--- config.mk ---
export PLATFORM = asap7
export DESIGN_NAME = clock_control_logic_frac_div
export DESIGN_NICKNAME = d
export VERILOG_FILES = /design/src/rtl/clock_logic_pkg.sv /design/src/rtl/clock_logic_cross_sync_n.sv /design/src/rtl/clock_control_logic_frac_div.sv
export SDC_FILE = /design/constraint.sdc
export NUM_CORES = 1
export LEC_CHECK = 0
export ABC_AREA = 1
export BUFFER_PORTS_ARGS = -buffer_cell BUFx2_ASAP7_75t_R
export CAP_MARGIN = 40
export CORE_AREA = 1 1 13.2 11
export CORNER = BC
export CTS_CLUSTER_SIZE = 30
export DETAILED_ROUTE_END_ITERATION = 16
export DIE_AREA = 0 0 14.2 12
export HOLD_SLACK_MARGIN = 15.0
export PLACE_DENSITY = 0.63
export SYNTH_ARGS = -nofsm -noshare
export SYNTH_HDL_FRONTEND = slang
export SYNTH_SLANG_ARGS = --single-unit
--- constraint.sdc ---
# times in ps, capacitances in fF
create_clock -name clock -period 290 [get_ports clock]
set_input_delay 14.5 -clock clock [delete_from_list [all_inputs] [get_ports clock]]
set_output_delay 14.5 -clock clock [all_outputs]
set_load 1 [all_outputs]
--- src/rtl/clock_logic_pkg.sv ---
// Shared types and helpers for the fractional-divider clock control node.
package clock_logic_pkg;

   typedef enum logic [2:0] {
      ST_STOPPED    = 3'd0,
      ST_STARTING   = 3'd1,
      ST_RUNNING    = 3'd2,
      ST_STOPPING   = 3'd3,
      ST_UPDATE_REQ = 3'd4,
      ST_UPDATE_REL = 3'd5
   } state_t;

   typedef struct packed {
      state_t state;
      logic   parent_starting;
      logic   en_s;
      logic   up_s;
   } dbg_t;

   // A ratio is usable only with a non-zero integer part and a proper fraction.
   function automatic logic cfg_ok(input logic [31:0] mfi, input logic [31:0] mfn,
                                   input logic [31:0] mfd);
      return (mfd != 0) && (mfn < mfd) && (mfi != 0);
   endfunction

endpackage

--- src/rtl/clock_logic_cross_sync_n.sv ---
// Multi-flop synchroniser for a single slow level signal from the divider domain.
module clock_logic_cross_sync_n #(
   parameter int STAGES = 2
) (
   input  logic clock,
   input  logic reset,
   input  logic d,
   output logic q
);

   logic [STAGES-1:0] sync_q;

   always_ff @(posedge clock) begin
      if (reset) sync_q <= '0;
      else       sync_q <= {sync_q[STAGES-2:0], d};
   end

   assign q = sync_q[STAGES-1];

endmodule

--- src/rtl/clock_control_logic_frac_div.sv ---
// Clock-tree node for a fractional divider: request fan-in, enable handshake and
// safe stop/update/restart reprogramming of the MFI/MFN/MFD ratios.
module clock_control_logic_frac_div
   import clock_logic_pkg::*;
#(
   parameter int NUM_CHILD     = 2,
   parameter int DIV_W         = 8,
   parameter int SYNC_STAGES   = 2,
   parameter int FILTER_CYCLES = 1,
   parameter int ACK_TIMEOUT   = 1023,
   parameter logic [DIV_W-1:0] RST_MFI = DIV_W'(2),
   parameter logic [DIV_W-1:0] RST_MFN = DIV_W'(3),
   parameter logic [DIV_W-1:0] RST_MFD = DIV_W'(5)
) (
   input  logic                 clock,
   input  logic                 reset,
   output logic                 parent_request,
   input  logic                 parent_ready,
   input  logic                 parent_silent,
   input  logic                 parent_starting,
   input  logic                 parent_stopping,
   input  logic [NUM_CHILD-1:0] child_request,
   output logic [NUM_CHILD-1:0] child_ready,
   output logic                 child_silent,
   output logic                 child_starting,
   output logic                 child_stopping,
   input  logic                 cfg_valid,
   input  logic [DIV_W-1:0]     cfg_mfi,
   input  logic [DIV_W-1:0]     cfg_mfn,
   input  logic [DIV_W-1:0]     cfg_mfd,
   output logic                 cfg_ready,
   output logic                 cfg_error,
   output logic                 async_enable,
   input  logic                 async_enable_ack,
   output logic                 async_update,
   output logic [DIV_W-1:0]     mfi,
   output logic [DIV_W-1:0]     mfn,
   output logic [DIV_W-1:0]     mfd,
   input  logic                 async_update_ack,
   output logic                 ack_fault,
   output dbg_t                 dbg
);

   localparam int FW = (FILTER_CYCLES > 0) ? $clog2(FILTER_CYCLES + 1) : 1;
   localparam int CW = (ACK_TIMEOUT > 0) ? $clog2(ACK_TIMEOUT + 1) : 1;

   // Handshake: cfg_valid and cfg_* are held by the requester until the single
   // cycle cfg_ready pulse; cfg_error qualifies that pulse. While cfg_ready is
   // high the still-asserted cfg_valid belongs to the finished request.
   state_t          state, next_state;
   logic            en_s, up_s;
   logic            any_req, go, cfg_act, cfg_good, accepting, reject, waiting;
   logic            en_req, en_req_d;
   logic [FW-1:0]   filter_cnt;
   logic [CW-1:0]   to_cnt;

   clock_logic_cross_sync_n #(.STAGES(SYNC_STAGES)) u_en_sync (
      .clock (clock),
      .reset (reset),
      .d     (async_enable_ack),
      .q     (en_s)
   );

   clock_logic_cross_sync_n #(.STAGES(SYNC_STAGES)) u_up_sync (
      .clock (clock),
      .reset (reset),
      .d     (async_update_ack),
      .q     (up_s)
   );

   assign any_req   = |child_request;
   assign go        = parent_ready & ~parent_stopping;
   assign cfg_act   = cfg_valid & ~cfg_ready;
   assign cfg_good  = cfg_ok(32'(cfg_mfi), 32'(cfg_mfn), 32'(cfg_mfd));
   assign accepting = (state == ST_STOPPED) || (state == ST_RUNNING);
   assign reject    = cfg_act & accepting & ~cfg_good;
   assign waiting   = (state == ST_STARTING) || (state == ST_STOPPING) ||
                      (state == ST_UPDATE_REQ) || (state == ST_UPDATE_REL);

   always_ff @(posedge clock) begin
      if (reset) state <= ST_STOPPED;
      else       state <= next_state;
   end

   always_comb begin
      next_state = state;
      case (state)
         ST_STOPPED: begin
            if (cfg_act) begin
               if (cfg_good) next_state = ST_UPDATE_REQ;
            end else if (any_req && go) begin
               next_state = ST_STARTING;
            end
         end
         ST_STARTING: begin
            if (parent_stopping) next_state = ST_STOPPING;
            else if (en_s)       next_state = ST_RUNNING;
         end
         ST_RUNNING: begin
            if (!any_req || parent_stopping || (cfg_act && cfg_good)) next_state = ST_STOPPING;
         end
         ST_STOPPING: begin
            if (!async_enable && !en_s) next_state = ST_STOPPED;
         end
         ST_UPDATE_REQ: begin
            if (up_s) next_state = ST_UPDATE_REL;
         end
         ST_UPDATE_REL: begin
            if (!up_s) next_state = ST_STOPPED;
         end
         default: next_state = ST_STOPPED;
      endcase
   end

   always_comb begin
      parent_request = any_req || (state == ST_STARTING) || (state == ST_RUNNING) ||
                       (state == ST_STOPPING);
      child_ready    = (state == ST_RUNNING && parent_ready) ? child_request : '0;
      child_silent   = parent_silent || (state != ST_RUNNING);
      child_starting = (state == ST_STARTING);
      child_stopping = (state == ST_STOPPING);
      en_req_d       = (next_state == ST_STARTING) || (next_state == ST_RUNNING);
      dbg            = '{state: state, parent_starting: parent_starting, en_s: en_s, up_s: up_s};
   end

   always_ff @(posedge clock) begin
      if (reset) begin
         en_req       <= 1'b0;
         filter_cnt   <= '0;
         async_enable <= 1'b0;
         async_update <= 1'b0;
         to_cnt       <= '0;
         ack_fault    <= 1'b0;
         cfg_ready    <= 1'b0;
         cfg_error    <= 1'b0;
         mfi          <= RST_MFI;
         mfn          <= RST_MFN;
         mfd          <= RST_MFD;
      end else begin
         en_req <= en_req_d;
         if (en_req && !en_req_d)  filter_cnt <= FW'(FILTER_CYCLES);
         else if (filter_cnt != '0) filter_cnt <= filter_cnt - 1'b1;

         // Once the enable has dropped during STOPPING it must stay low.
         async_enable <= (en_req || (filter_cnt != '0)) &&
                         !(state == ST_STOPPING && !async_enable);
         async_update <= (state == ST_UPDATE_REQ) && (next_state == ST_UPDATE_REQ);

         if (!waiting || next_state != state) to_cnt <= '0;
         else if (to_cnt != CW'(ACK_TIMEOUT))  to_cnt <= to_cnt + 1'b1;
         if (ACK_TIMEOUT != 0 && waiting && to_cnt == CW'(ACK_TIMEOUT)) ack_fault <= 1'b1;

         cfg_ready <= reject || (state == ST_UPDATE_REL && next_state == ST_STOPPED);
         cfg_error <= reject;

         if (state == ST_STOPPED && next_state == ST_UPDATE_REQ) begin
            mfi <= cfg_mfi;
            mfn <= cfg_mfn;
            mfd <= cfg_mfd;
         end
      end
   end

endmodule

* Word-level counts from Yosys, hierarchy flattened
Cells that the tools add are included.
Cells by class: $add $sub $neg 2, magnitude comparators 1, eq/ne operators 12, multiplexer cells 13, bitwise operators 7, reduce and logical (&&, ||, !) cells 39
Operators by type and width (number):
- 3-bit two-way mux | 9
- 3-bit one-hot mux with 6 select lines | 1
- 8-bit nonzero test | 2
- 1-bit logical OR | 14
- 1-bit logical AND | 13
- 10-bit by 1-bit adder with 10-bit output (second input constant) | 1
- 10-bit == test (second input constant) | 1
- 10-bit != test (second input constant) | 1
- 3-bit by 2-bit == test with 1-bit output (second input constant) | 3
- 3-bit == test (second input constant) | 3
- 8-bit < comparator | 1
- 3-bit by 1-bit == test with 1-bit output (second input constant) | 2
- 1-bit logical NOT | 6
- 3-bit logical NOT | 2
- 1-bit AND | 4
- 2-bit OR reduction | 2
- 3-bit by 2-bit != test with 1-bit output (second input constant) | 1
- 3-bit != test | 1
- 1-bit inverter | 3
- 1-bit two-way mux | 2
- 2-bit two-way mux | 1
- 1-bit subtractor (second input constant) | 1
Storage, ports and cells: register bits after elaboration 48, output and inout bits 41

* Depth between registers and ports, before layout
Gate-level depths: netlist (run 1).
word-level depth 12, mapped depth 13, mapped depth without buffers 12

* Hierarchy
From an unflattened synthesis (run 1), not the netlist that was laid out.
Unflattened totals: cell total of the unflattened synthesis 341, area total of the unflattened synthesis 39.920 um^2
By module, submodules not included:
- clock_control_logic_frac_div | instances 1, cells an instance 329, area an instance 37.966 um^2
- clock_logic_cross_sync_n | instances 2, cells an instance 6, area an instance 0.977 um^2

* Worst setup path before layout (run 1)
OpenSTA, ideal clock, no wires.
kind register to register, start point reg state[0], end point reg to_cnt[0], setup time 12.1 ps, data arrival time 214.7 ps, path slack 63.1 ps, cell stages (with the launch flop) 12, buffers on the path 1, clock period less this slack 226.9 ps, path through DFFHQNx1 -> INVx2 -> AND3x1 -> BUFx6f -> OAI21x1 -> INVx1 -> OR3x1 -> NOR2x2 -> INVx2 -> NOR3x1 -> OAI21x1 -> NOR2x1
On the way: word-level cells in the longest chain between the ends 7, elaborated cells on any way between the ends 23, classes of those cells 6 x eq/ne; 10 x mux; 7 x reduce/logical
Ends and longest elaborated chain:
- start, declared | line clock_control_logic_frac_div.sv:50 | state_t state, next_state;
- start signal, assigned | line clock_control_logic_frac_div.sv:82 | else state <= next_state;
- 3-bit by 2-bit == test with 1-bit output *
- via child_stopping | line clock_control_logic_frac_div.sv:26 | output logic child_stopping,
- parallel branches: the longest is 4 deep, another holds 3-bit one-hot mux with 6 select lines
- 1-bit logical OR * | line clock_control_logic_frac_div.sv:149 | if (!waiting || next_state != state) to_cnt <= '0;
- 2-bit OR reduction (no line) *
- end signal, assigned | line clock_control_logic_frac_div.sv:150 | else if (to_cnt != CW'(ACK_TIMEOUT)) to_cnt <= to_cnt + 1'b1;
- end, declared | line clock_control_logic_frac_div.sv:55 | logic [CW-1:0] to_cnt;
Mark *: on every way through the listed nets, which the timed path passes. A chain may end at the register's enable or synchronous reset.

* Worst setup path after layout (run 1)
start point reg state[2], end point reg to_cnt[5]
On the way: word-level cells in the longest chain between the ends 7, elaborated cells on any way between the ends 23, classes of those cells 6 x eq/ne; 10 x mux; 7 x reduce/logical
Ends and longest elaborated chain (line):
- parallel branches: the longest is 5 deep, another holds 3-bit one-hot mux with 6 select lines
- 1-bit logical OR * | clock_control_logic_frac_div.sv:149
- 2-bit OR reduction (no line) *
Every way passes the cells marked *.

==> run summary, run 1 <==
Comb pwr share = 30.6%
share of post-route cells with drive strength above 1 = 49.1%
leakage = 32.0 nW
Synth Register Bits = 48
CTS root buf = BUFx4
area grow syn2layout = 34.0%
average size of a mapped cell = 0.117 um^2
Max Cap Violations = 0
vias per cell = 5.56
sequential fraction of design power = 42.6%
sequential area share after synthesis = 36.2%
FF-to-FF Start = state[2]$_SDFF_PP0_
clock power share = 26.7%
Mapped Area = 38.6 um^2
nets = 509
fin crit period = 241 ps
DP Worst Slack = 51.1 ps
DR pass1 iterations = 3
R2R Setup Slk = 49 ps
WL per Instance = 1.48 um
CTS tree = done
Skew-Pair Late Insertion Delay = 45 ps
Worst Path Required = 323 ps
CP startpoint kind = flop
Initial Utilization = 32.7%
M2 usage = 13.9%
Achievable Freq = 4160 MHz
Critical Setup Path Class = reg -> reg
Synth top area share = 36.2%
Setup violations, final = 0
reg2reg path depth = 11
Core Region = 118 um^2
Fin. Hold Viols = 0
Net Sw Frac = 29.7%
vias after detailed routing = 3041
final worst path period share = 83.0%
first-pass GRT wire length = 1290 um
pin count of the biggest net entering global routing = 25
# clock sinks = 48
hold crit path type = in -> reg
WL final = 811 um
Worst Tran Pin Value = 77.5 ps
number of diodes = 0
Boundary Pins = 76
Hold Path Depth = 4
Crit Path Max Fanout = 10
Cell Pwr Density = 13300 nW/um^2
H-tree depth = 2
M4 usage = 2.79%
Yosys cell types = 31
routed wl M3 = 342 um
DRT antenna net count = 0
Slew headroom = 75.8%
chip width = 14.2 um
setup TNS = 0 ps
DRC = 0
Hold-fix buffers, CTS = 75
HP Start = cfg_mfn[2]
RR Endpoint = to_cnt[5]$_SDFFE_PP0P_
Detailed Place HPWL = 601 um
WL M2 = 349 um
worst vdd ir = 3320 uV
postcts setup bufs = 0
routed wl M4 = 89 um
Die Y-Extent = 12 um
register area = 14.0 um^2
row count = 36
Hold Path Sink = mfn[2]$_SDFFE_PP0P_
Power Internal = 0.485 mW
port bufs = 73
RSZ-0062 raised after global routing = false
total CTS buffers = 5
Longest Clk Path Bufs = 2
GR Util M3 = 10.6%
NetSw = 0.205 mW
Syn Inst Count = 330
grt total ovfl = 0
Final Worst Setup Slack = 49.3 ps
CP endpoint kind = flop
DRT iter0 DRCs = 59
result of the run = complete, no violations
number of global-route vias before repair = 2919
busiest grt layer = M2
area of the multi-input gates = 20.2 um^2
Max Clock Skew = 3.13 ps
crit path DAT = 274 ps
# resized after CTS = 0
Synth area leaders = DFFHQNx1 (36%), NOR2x1 (13%), OA21x2 (11%)
Synth Net Count = 365
Ys Warns = 1
largest area contributor in the netlist = DFFHQNx1
# fillers = 613
Final Max Tran Viols = 0
Worst-path clk slew = 23 ps
Final Wtd Congestion = 0.529
gr usage total = 5.87%
DIE AREA = 170 um^2
## layout make-up
class                      instances  share of cell area, %
clock buffer                       6                   1.83
clock inverter                     2                  0.366
inverter                          69                   6.17
multi-input combinational        198                   39.0
sequential                        48                   27.0
tap                               72                   4.06
timing repair buffer             152                   21.5
## power by group through the flow
stage                     sequential, mW  combinational, mW  clock (mW)
after floorplan                    0.301              0.138           0
after global placement             0.305              0.182           0
after detailed placement           0.305              0.183           0
after CTS                          0.294              0.212       0.188
after global routing               0.296              0.222       0.194
final                              0.294              0.212       0.185
## per-layer routing
| metal | part of all wire (%) | vias up |
|---|---|---|
| M7 | 0 | - |
| M2 | 43 | 1537 |
| M5 | 3.7 | 0 |
| M1 | - | 1300 |
| M4 | 11 | 37 |
| M3 | 42 | 167 |
| M6 | 0 | 0 |
## cell usage after synthesis
master and n:
AND2x2 6, NAND2x1 19, NOR2x1 59, NOR2x2 1, AND3x1 8, BUFx6f 1
AND4x2 1, NAND3x1 1, OR2x2 2, AO32x1 1, INVx2 3, OA211x2 2
OR4x2 1, BUFx3 1, BUFx2 12, OR4x1 2, INVx5 1, AOI21x1 8
BUFx4f 1, AO21x1 15, OR3x1 1, OA21x2 40, XNOR2x2 7, INVx1 64
XOR2x2 8, AND4x1 1, NOR3x1 3, OAI21x1 11, INVx6 1, DFFHQNx1 48
AOI221x1 1
## worst max-delay path: stages, from the launching register on
cell and delay, ps:
DFFHQNx1 60, INVx5 15, NOR2x1 12, NAND2x1 15
INVx2 8, AND2x2 15, OR3x1 24, NOR2x2 13
INVx2 9, NOR3x1 11, OAI21x1 31, NOR2x1 14
## sequential cells by signal, indices dropped and copies added, names as in the netlist
signal / cells
to_cnt: 10
mfd: 8
mfi: 8
mfn: 8
state: 3
u_en_sync.sync_q: 2
u_up_sync.sync_q: 2
ack_fault: 1
async_enable: 1
async_update: 1
cfg_error: 1
cfg_ready: 1
en_req: 1
filter_cnt: 1
## placed cells by master, fill, tap and decap left out, types with 2 or more instances in the layout
cell / count
OR2x2: 2
OA21x2: 40
AOI21x1: 8
DFFHQNx1: 48
AO21x1: 15
INVx1: 64
BUFx3: 3
OA211x2: 2
XNOR2x2: 7
BUFx2: 149
BUFx4: 5
INVx6: 2
XOR2x2: 8
NAND2x1: 19
NOR2x1: 59
OAI21x1: 11
NOR3x1: 3
OR4x1: 2
AND3x1: 8
AND2x2: 6
INVx2: 3
## kinds of logic after synthesis
group | count (synthesis) | synth area share (%)
buffers and inverters | 84 | 11.4
DFF | 48 | 36.2
and+or+nand+nor | 105 | 25.0
xor gates and xnor gates | 15 | 6.23
AOI/OAI and AO/OA | 78 | 21.1
## how the worst max path moves through the flow
stage	startpoint	end	slack [ps]	cells after the start
floorplan	state[0]$_SDFF_PP0_	to_cnt[0]$_SDFFE_PP0P_	63	11
global placement	state[0]$_SDFF_PP0_	to_cnt[1]$_SDFFE_PP0P_	54	10
detailed placement	state[0]$_SDFF_PP0_	to_cnt[0]$_SDFFE_PP0P_	51	10
CTS	state[2]$_SDFF_PP0_	to_cnt[5]$_SDFFE_PP0P_	50	11
global route	state[2]$_SDFF_PP0_	to_cnt[4]$_SDFFE_PP0P_	43	11
finish	state[2]$_SDFF_PP0_	to_cnt[5]$_SDFFE_PP0P_	49	11
## stage by stage
| step | hold slack (ps) | instances | instance area, um^2 | total power [mW] | util (%) |
|---|---|---|---|---|---|
| 2_1_floorplan | 16.7 | 330 | 38.6 | 0.439 | - |
| 3_3_place_gp | 29.0 | 463 | 45.1 | 0.487 | 38.2 |
| 3_5_place_dp | 29.0 | 463 | 45.1 | 0.487 | 38.2 |
| 4_1_cts | 15.1 | 546 | 51.7 | 0.694 | 43.8 |
| 5_1_grt | 15.1 | 547 | 51.8 | 0.712 | 43.8 |
| 6_report | 15.6 | 547 | 51.8 | 0.691 | 43.8 |
Power figures use the tool's default switching activity.
==> inputs of run 2 (changes only) <==
Clock period 290 ps to 245 ps, I/O delays scaled along.
==> run 2 against run 1 <==
Net effect:
- sequential power increased by 18%
- register-to-register slack got worse by 36 ps
- largest cell class unchanged
- clock skew decreased by 0.69 ps
- critical path type unchanged
==> run summary, run 2 (same netlist as run 1, synthesis figures left out) <==
chip width = 14.2 um (unchanged)
port bufs = 73 (unchanged)
leakage = 32.3 nW (was 32.0 nW)
row count = 36 (unchanged)
RSZ-0062 raised after global routing = false (unchanged)
Max Clock Skew = 2.44 ps (was 3.13 ps)
nets = 519 (was 509)
Longest Clk Path Bufs = 2 (unchanged)
Setup violations, final = 0 (unchanged)
Overall Power = 0.776 mW (was 0.691 mW)
Final Max Tran Viols = 0 (unchanged)
DR pass1 iterations = 2 (was 3)
result of the run = complete, no violations (unchanged)
DP Worst Slack = 20.5 ps (was 51.1 ps)
R2R Setup Slk = 13 ps (was 49 ps)
share of post-route cells with drive strength above 1 = 50.1% (was 49.1%)
number of global-route vias before repair = 3084 (was 2919)
Comb pwr share = 33.4% (was 30.6%)
area grow syn2layout = 35.1% (was 34.0%)
CP startpoint kind = flop (unchanged)
worst vdd ir = 3160 uV (was 3320 uV)
CP endpoint kind = flop (unchanged)
Slew headroom = 81.7% (was 75.8%)
Skew-Pair Late Insertion Delay = 44 ps (was 45 ps)
Fin. Hold Viols = 0 (unchanged)
Boundary Pins = 76 (unchanged)
final worst path period share = 94.6% (was 83.0%)
post-layout util = 44.2% (was 43.8%)
Die Y-Extent = 12 um (unchanged)
number of diodes = 0 (unchanged)
# clock sinks = 48 (unchanged)
DRC = 0 (unchanged)
most flop-heavy register = to_cnt (unchanged)
NetSw = 0.247 mW (was 0.205 mW)
crit path DAT = 270 ps (was 274 ps)
WL final = 828 um (was 811 um)
Worst Tran Pin Value = 58.7 ps (was 77.5 ps)
Crit Path Max Fanout = 24 (was 10)
DRT antenna net count = 0 (unchanged)
Final Worst Setup Slack = 13.2 ps (was 49.3 ps)
CTS tree = done (unchanged)
Critical Setup Path Class = reg -> reg (unchanged)
DRT iter0 DRCs = 27 (was 59)
max reg flops = 10 (unchanged)
# fillers = 623 (was 613)
sequential fraction of design power = 44.7% (was 42.6%)
total CTS buffers = 5 (unchanged)
first-pass GRT wire length = 1350 um (was 1290 um)
Cell Pwr Density = 14900 nW/um^2 (was 13300 nW/um^2)
Max Cap Violations = 0 (unchanged)
fin crit period = 232 ps (was 241 ps)
Final Wtd Congestion = 0.526 (was 0.529)
grt total ovfl = 0 (unchanged)
most frequent cells in the layout = BUFx2 (155), INVx1 (64), NOR2x1 (59) (was BUFx2 (149), INVx1 (64), NOR2x1 (59))
vias per cell = 5.68 (was 5.56)
H-tree depth = 2 (unchanged)
gr usage total = 6.12% (was 5.87%)
Core Region = 118 um^2 (unchanged)
commonest non-fill, non-tap cell in the layout = BUFx2 (unchanged)
Detailed Place HPWL = 612 um (was 601 um)
WL per Instance = 1.49 um (was 1.48 um)
setup TNS = 0 ps (unchanged)
pin count of the biggest net entering global routing = 25 (unchanged)
clock power share = 21.8% (was 26.7%)
DIE AREA = 170 um^2 (unchanged)
Worst Path Required = 283 ps (was 323 ps)
CTS root buf = BUFx4 (unchanged)
vias after detailed routing = 3166 (was 3041)
postcts setup bufs = 0 (unchanged)
Worst-path clk slew = 22 ps (was 23 ps)
Net Sw Frac = 31.8% (was 29.7%)
Achievable Freq = 4310 MHz (was 4160 MHz)
Initial Utilization = 32.7% (unchanged)
Power Internal = 0.530 mW (was 0.485 mW)
hold crit path type = in -> reg (unchanged)
==> run 2: cell types whose count changed in the layout (fill, tap and decap cells not counted), sizes merged <==
cell  before  now
BUF      158  167
INV       71   72
==> run 2: area by class of cell <==
class / instances / area (um^2) / share of cell area (%)
Multi-Input combinational cell: 198 / 20.2 / 38.7
Inverter: 69 / 3.19 / 6.12
Clock buffer: 5 / 0.510 / 0.978
Sequential cell: 48 / 14.0 / 26.8
Clock inverter: 3 / 0.277 / 0.531
Tap cell: 72 / 2.10 / 4.02
Timing Repair Buffer: 162 / 11.9 / 22.8
==> run 2: final timing paths <==
path | from | to | depth (start not counted)
worst min-delay path | cfg_valid | cfg_error$_SDFF_PP0_ | 5
worst min register to register | u_up_sync.sync_q[0]$_SDFF_PP0_ | u_up_sync.sync_q[1]$_SDFF_PP0_ | 1
worst max register to register | state[1]$_SDFF_PP0_ | mfi[3]$_SDFFE_PP0P_ | 8
worst max-delay path | state[1]$_SDFF_PP0_ | mfi[3]$_SDFFE_PP0P_ | 8
==> run 2: what timing repair did <==
action                    in CTS  in global routing
resized for setup              0                  0
hold endpoints to repair      36                  0
hold buffers                  82                  0
==> run 2: stage by stage <==
step,cell area [um^2],hold WS (ps),cells
after floorplan,38.6,14.4,330
after global placement,45.4,24.5,467
after detailed placement,45.4,24.5,467
after CTS,52.2,15.3,557
after global routing,52.2,16.8,557
final,52.2,16.0,557
==> run 2: worst max-delay path, cell delays in order (launching register included) <==
cell,delay [ps]
DFFHQNx1,61
NAND2x1,29
NOR2x1,19
INVx1,15
NOR2x1,17
INVx1,9
BUFx3,26
OA21x2,24
BUFx2,13
==> run 2: metal layers <==
| metal | wire [um] | global-route usage, % | vias up |
|---|---|---|---|
| M1 | - | - | 1320 |
| M2 | 345 | 13.9 | 1636 |
| M3 | 361 | 11.5 | 169 |
| M4 | 90 | 2.96 | 41 |
| M5 | 29 | 1.68 | 0 |
| M6 | 0 | 0 | 0 |
| M7 | 0 | 0 | - |
==> run 2: power by group through the flow <==
stage	combinational, mW	clock (mW)	sequential (mW)
after floorplan	0.163	0	0.357
after global placement	0.221	0	0.359
after detailed placement	0.222	0	0.359
after CTS	0.260	0.173	0.347
after global routing	0.273	0.180	0.349
final	0.260	0.169	0.347
